### src/rtl/tlc_pkg.sv
// tlc_pkg: shared types, limits and round-robin phase selection for the traffic-light sequencer.
package tlc_pkg;

  localparam int MAX_PHASES  = 8;
  localparam int MAX_SECONDS = 99;

  typedef enum logic [1:0] {ALLRED, GREEN, YELLOW, FLASH} tlc_state_e;

  typedef logic [MAX_PHASES-1:0] lamp_t;

  // First pending phase after cur (cyclic over n phases); cur itself if none is pending.
  // Scanning from the farthest candidate down lets the nearest one overwrite the result.
  function automatic logic [2:0] next_phase(lamp_t pend, logic [2:0] cur, int n);
    next_phase = cur;
    for (int i = MAX_PHASES; i >= 1; i--)
      if (i <= n && pend[3'((int'(cur) + i) % n)]) next_phase = 3'((int'(cur) + i) % n);
  endfunction

endpackage

### src/rtl/tlc_tick_gen.sv
// tlc_tick_gen: 1 s tick prescaler.
//   clk, rst (async, active-low) ; en_i freezes the count when low ; clr_i restarts it at 0
//   tick_o: one-clk pulse on the last count of each TICK_DIV period
module tlc_tick_gen #(
  parameter int TICK_DIV = 50_000_000
) (
  input  logic clk,
  input  logic rst,
  input  logic en_i,
  input  logic clr_i,
  output logic tick_o
);
  localparam int CW = TICK_DIV > 1 ? $clog2(TICK_DIV) : 1;
  logic [CW-1:0] cnt_q, cnt_d;
  logic wrap;
  assign wrap   = cnt_q == CW'(TICK_DIV - 1);
  assign tick_o = en_i & ~clr_i & wrap;
  assign cnt_d  = clr_i ? '0 : !en_i ? cnt_q : wrap ? '0 : cnt_q + CW'(1);
  always_ff @(posedge clk or negedge rst)
    if (!rst) cnt_q <= '0;
    else      cnt_q <= cnt_d;
endmodule

### src/rtl/tlc_phase_ctrl.sv
// tlc_phase_ctrl: N-phase round-robin traffic-light sequencer with demand skipping.
//   clk, rst (async, active-low)
//   car_req/ped_req: per-phase demand levels ; peak: long green at next green entry
//   hold: freeze timing and lamps ; online=0: flashing-yellow mode
//   red/yellow/green/ped_walk: registered per-phase lamps
//   cur_phase: served phase ; countdown: seconds left in the current state
//   Build option TLC_PED_WALK_EN enables pedestrian demand and walk lamps.
module tlc_phase_ctrl
  import tlc_pkg::*;
#(
  parameter int NUM_PHASES   = 2,
  parameter int TICK_DIV     = 50_000_000,
  parameter int GREEN_T      = 25,
  parameter int PEAK_GREEN_T = 40,
  parameter int YELLOW_T     = 3,
  parameter int ALLRED_T     = 2
) (
  input  logic                  clk,
  input  logic                  rst,
  input  logic [NUM_PHASES-1:0] car_req,
  input  logic [NUM_PHASES-1:0] ped_req,
  input  logic                  peak,
  input  logic                  hold,
  input  logic                  online,
  output logic [NUM_PHASES-1:0] red,
  output logic [NUM_PHASES-1:0] yellow,
  output logic [NUM_PHASES-1:0] green,
  output logic [NUM_PHASES-1:0] ped_walk,
  output logic [2:0]            cur_phase,
  output logic [6:0]            countdown
);
  if (NUM_PHASES < 2 || NUM_PHASES > MAX_PHASES ||
      GREEN_T < 1 || GREEN_T > MAX_SECONDS || PEAK_GREEN_T < 1 || PEAK_GREEN_T > MAX_SECONDS ||
      YELLOW_T < 1 || YELLOW_T > MAX_SECONDS || ALLRED_T < 1 || ALLRED_T > MAX_SECONDS) begin : g_bad_param
    $error("tlc_phase_ctrl: parameter out of range");
  end
  tlc_state_e state_q, state_d;
  logic [2:0] phase_q, phase_d;
  logic [6:0] cnt_q, cnt_d;
  logic [NUM_PHASES-1:0] pend_q, pend_d, ped_pend_q, ped_pend_d, ped_eff, sel;
  logic [NUM_PHASES-1:0] red_q, red_d, yellow_q, yellow_d, green_q, green_d, walk_q, walk_d;
  logic tick, mode_chg, green_entry;
`ifdef TLC_PED_WALK_EN
  assign ped_eff = ped_req;
`else
  assign ped_eff = ped_req & {NUM_PHASES{1'b0}};
`endif
  // Any flash entry/exit restarts the prescaler so flashing and the first ALLRED are full-length.
  assign mode_chg = online ^ (state_q != FLASH);
  tlc_tick_gen #(.TICK_DIV(TICK_DIV)) u_tick (
    .clk    (clk),
    .rst    (rst),
    .en_i   (~online | ~hold),
    .clr_i  (mode_chg),
    .tick_o (tick)
  );
  always_ff @(posedge clk or negedge rst)
    if (!rst) begin
      state_q    <= ALLRED;
      phase_q    <= '0;
      cnt_q      <= 7'(ALLRED_T);
      pend_q     <= '0;
      ped_pend_q <= '0;
      red_q      <= '1;
      yellow_q   <= '0;
      green_q    <= '0;
      walk_q     <= '0;
    end else begin
      state_q    <= state_d;
      phase_q    <= phase_d;
      cnt_q      <= cnt_d;
      pend_q     <= pend_d;
      ped_pend_q <= ped_pend_d;
      red_q      <= red_d;
      yellow_q   <= yellow_d;
      green_q    <= green_d;
      walk_q     <= walk_d;
    end
  always_comb begin
    state_d = state_q;
    phase_d = phase_q;
    cnt_d   = cnt_q;
    if (!online) begin
      state_d = FLASH;
      cnt_d   = '0;
    end else if (state_q == FLASH) begin
      state_d = ALLRED;
      phase_d = '0;
      cnt_d   = 7'(ALLRED_T);
    end else if (tick && cnt_q != 7'd1) begin
      cnt_d = cnt_q - 7'd1;
    end else if (tick) begin
      state_d = state_q == GREEN ? YELLOW : state_q == YELLOW ? ALLRED : GREEN;
      cnt_d   = state_q == GREEN ? 7'(YELLOW_T) : state_q == YELLOW ? 7'(ALLRED_T) :
                peak ? 7'(PEAK_GREEN_T) : 7'(GREEN_T);
      phase_d = state_q == ALLRED ? next_phase(lamp_t'(pend_q), phase_q, NUM_PHASES) : phase_q;
    end
  end
  always_comb begin
    sel         = {{(NUM_PHASES-1){1'b0}}, 1'b1} << phase_d;
    green_entry = state_d == GREEN && state_q != GREEN;
    pend_d      = (pend_q | car_req | ped_eff) & ~(green_entry ? sel : '0);
    ped_pend_d  = (ped_pend_q | ped_eff) & ~(green_entry ? sel : '0);
    green_d     = state_d == GREEN ? sel : '0;
    yellow_d    = state_d == FLASH ? (state_q != FLASH ? '1 : tick ? ~yellow_q : yellow_q) :
                  state_d == YELLOW ? sel : '0;
    red_d       = state_d == FLASH ? '0 : ~(green_d | yellow_d);
    walk_d      = state_d != GREEN ? '0 : green_entry ? (|(ped_pend_q & sel) ? sel : '0) : walk_q;
  end
  assign red       = red_q;
  assign yellow    = yellow_q;
  assign green     = green_q;
  assign ped_walk  = walk_q;
  assign cur_phase = phase_q;
  assign countdown = cnt_q;
endmodule
### config.mk
export PLATFORM = ihp-sg13g2
export DESIGN_NAME = tlc_phase_ctrl
export DESIGN_NICKNAME = d
export VERILOG_FILES = /design/src/rtl/tlc_pkg.sv /design/src/rtl/tlc_tick_gen.sv /design/src/rtl/tlc_phase_ctrl.sv
export SDC_FILE = /design/constraint.sdc
export NUM_CORES = 1
export LEC_CHECK = 0
export ABC_CLOCK_PERIOD_IN_PS = 4730
export BUFFER_PORTS_ARGS = -buffer_cell sg13g2_buf_2
export CAP_MARGIN = 20
export CORE_MARGIN = 17
export CORE_UTILIZATION = 60
export CTS_BUF_LIST = sg13g2_buf_4 sg13g2_buf_8
export CTS_CLUSTER_SIZE = 8
export DETAILED_ROUTE_END_ITERATION = 8
export PLACE_DENSITY_LB_ADDON = 0.3
export SYNTH_ARGS = -nofsm -noshare
export SYNTH_HDL_FRONTEND = slang
export SYNTH_SLANG_ARGS = --single-unit
### constraint.sdc
create_clock -name clk -period 4.73 [get_ports clk]
set_clock_uncertainty 0.05 [all_clocks]
set_input_delay 0.473 -clock clk [delete_from_list [all_inputs] [get_ports clk]]
set_output_delay 0.473 -clock clk [all_outputs]
set_load 0.02 [all_outputs]
==> results.py <==
metrics = {
    "flow_run": {
        "maxCapViolCount": 0,
    },
    "worst_setup_path": {
        "path_class": "reg -> reg",
        "cp_max_fo": 7,
        "required_ns": 4.80,
        "arrival_ns": 2.05,
        "start_kind": "register",
        "r2r_cells": 7,
        "crit_path_end_kind": "register",
    },
    "die": {
        "placementRows": 24,
        "initial_core_util_pct": 61.9,
        "core_um2": 8360,
        "io_pins": 27,
        "die_h_um": 127,
        "dieWidth_um": 127,
        "die-area_um2": 16100,
        "nWellTaps": 0,
    },
    "logic_synthesis": {
        "ys.flop_type": "dfrbpq_1",
        "synth_cell_types": 30,
        "syn_inst": 339,
        "synth-seq-cells": 50,
        "syn_area_um2": 5180,
        "avgSynthCellArea_um2": 15.3,
        "yosys_warnings": 1,
        "synth_fp_nets": 348,
        "ys_seq_area_share_pct": 47.3,
    },
    "sta": {
        "fin_crit_sh_pct": 41.9,
        "rsz0062_at_grt": "no",
        "max_freq_mhz": 505,
        "hold_viol": 0,
        "slew_headroom_pct": 81.4,
        "drv_fanout": 0,
        "post-route-min-period_ns": 1.98,
        "whs_ns": 0.224,
        "finalSetupTns_ns": 0,
        "setup_viol": 0,
        "maxSlewViolCount": 0,
        "fin_ws_ns": 2.75,
        "worstMarginPinSlew_ns": 0.466,
    },
    "clocking": {
        "cts_tree": "done",
        "path_clk_slew_ns": 0.05,
        "clock_path_buffers": 2,
        "cts.htree.levels": 3,
        "postCtsHoldBufs": 0,
        "clk_latency_ns": 0.24,
        "cts.sinks": 50,
        "cts_resized": 0,
        "cts_setup_buffers": 0,
        "root_buffer": "buf_4",
        "cts-buffers-inserted": 9,
    },
    "finish": {
        "stdcell_area_um2": 5590,
        "final_cell_mix": "dfrbpq_1 (50), nor2_1 (44), o21ai_1 (33)",
        "final_util_pct": 66.8,
        "area.growth.synth_to_final_pct": 7.88,
        "drive_gt1_share_pct": 9.69,
        "nets": 387,
        "n_antenna_cell": 0,
        "layout_commonest_cell": "dfrbpq_1",
    },
    "detailed_routing": {
        "wl_metal2_mm": 5.05,
        "avgRoutedWirePerCell_um": 23.2,
        "antenna_left": 0,
        "first_pass_iters": 4,
        "viasPerCell": 6.40,
        "dr_total_vias": 2443,
        "drc": 0,
        "wl_metal4_um": 413,
        "totalWireLength_mm": 8.85,
        "dr.first_iter.drc_count": 222,
        "wl_metal3_mm": 3.39,
    },
    "global_route": {
        "grt_pass1_vias": 2415,
        "antenna_found_initial": 0,
        "grt_pass1_wl_mm": 14.7,
        "grt_max_degree": 9,
        "grt-busiest-layer": "Metal2",
        "grt_overflow_total": 0,
        "grt_use_metal4_pct": 0.0594,
        "grt_util_all_layers_pct": 8.13,
        "metal2_usage_pct": 22.9,
        "grt_util_metal3_pct": 11.0,
    },
    "pwr": {
        "p_switching_uw": 143,
        "ir_drop_mv": 1.00,
        "leakage_nw": 196,
        "seqPwrFrac_pct": 71.5,
        "p_sw_share_pct": 17.5,
        "power_frac_comb_pct": 7.4,
        "power_density_nw_per_um2": 146,
        "p_clk_share_pct": 21.1,
        "internal_power_uw": 671,
    },
    "placed_design": {
        "post-place-ws_ns": 2.78,
        "dpl.hpwl_mm": 6.73,
        "io_buffer_count": 24,
        "gp_congestion": 0.474,
        "post_dp_cell_area_um2": 5420,
    },
    "hold_path": {
        "hold_path_class": "reg -> reg",
        "holdPathStages": 2,
    },
    "outcome": {
        "status": "finished, final reports clean",
    },
}
[metrics by stage]
stage,cells,total power [mW]
after CTS,382,0.818
after global placement,367,0.648
after detailed placement,367,0.650
after global routing,382,0.840
final,382,0.814
after floorplan,339,0.628
[sequential cells by signal (all words and copies together) (netlist names)]
register,cells
cur_phase,3
yellow,2
countdown,7
ped_walk,2
state_q,2
ped_pend_q,2
red,2
pend_q,2
u_tick.cnt_q,26
green,2
[power groups by stage]
stage | Sequential (mW) | Clock (mW) | Combinational [mW]
global placement | 0.590 | 0 | 0.0581
finish | 0.582 | 0.172 | 0.0599
global route | 0.582 | 0.191 | 0.0666
detailed placement | 0.590 | 0 | 0.0596
CTS | 0.582 | 0.176 | 0.0600
floorplan | 0.589 | 0 | 0.0384
[Yosys cell counts, types with 3 or more instances]
| library cell | instances | area (µm²) |
|---|---|---|
| dfrbpq_1 | 50 | 2450 |
| nor2_1 | 44 | 319 |
| o21ai_1 | 33 | 299 |
| nand2_1 | 26 | 189 |
| nand3_1 | 23 | 209 |
| inv_1 | 20 | 109 |
| xnor2_1 | 19 | 276 |
| a21oi_1 | 17 | 154 |
| buf_1 | 14 | 102 |
| nor3_1 | 11 | 99.8 |
| and2_1 | 9 | 81.6 |
| nand2b_1 | 9 | 81.6 |
| nand4_1 | 8 | 87.1 |
| or2_1 | 6 | 54.4 |
| xor2_1 | 6 | 87.1 |
| nor4_1 | 5 | 54.4 |
| a221oi_1 | 4 | 58.1 |
| a22oi_1 | 4 | 43.4 |
| and3_1 | 4 | 50.8 |
| mux2_1 | 4 | 72.6 |
| nand3b_1 | 4 | 50.8 |
| nor2b_1 | 4 | 36.3 |
| and4_1 | 3 | 43.5 |
| or4_1 | 3 | 43.5 |
[critical path, cell delays in order, from the launching register on]
cell and delay, ns:
dfrbpq_1 0.24, nand4_1 0.29, nor4_2 0.23, and4_1 0.33, nand3_1 0.14, a221oi_1 0.36, nor3_1 0.09, mux2_1 0.13
[layout make-up]
class                           instances  area [µm²]
Fill cell                             425        2770
Multi-Input combinational cell        253        2500
Sequential cell                        50        2450
Timing Repair Buffer                   43         356
Clock buffer                            9         131
Inverter                               21         116
Clock inverter                          6        32.7
[cells by family after synthesis]
| group | synth area share [%] |
|---|---|
| AND/OR/NAND/NOR | 28.7 |
| XOR/XNOR | 7.01 |
| buffers and inverters | 4.38 |
| multiplexers | 1.40 |
| flip-flops | 47.3 |
| AO/OA/AOI/OAI | 11.2 |
[metal layers]
| layer | share of wire, % | vias up |
|---|---|---|
| Metal1 | - | 1281 |
| Metal2 | 57 | 1089 |
| Metal3 | 38 | 73 |
| Metal4 | 4.7 | 0 |
| Metal5 | 0 | - |
[worst paths after layout]
check / startpoint / end / slack [ns]
worst max-delay path: u_tick.cnt_q[14]$_DFFE_PN0P_ / ped_walk[1]$_DFFE_PN0P_ / 2.75
worst min-delay path: ped_pend_q[1]$_DFF_PN0_ / ped_pend_q[1]$_DFF_PN0_ / 0.22
worst max register to register: u_tick.cnt_q[14]$_DFFE_PN0P_ / ped_walk[1]$_DFFE_PN0P_ / 2.75
worst min register to register: ped_pend_q[1]$_DFF_PN0_ / ped_pend_q[1]$_DFF_PN0_ / 0.22
max in group asynchronous: rst / u_tick.cnt_q[5]$_DFFE_PN0P_ / 3.49
min in group asynchronous: rst / ped_pend_q[1]$_DFF_PN0_ / 0.39
(Power assumes the default switching activity.)
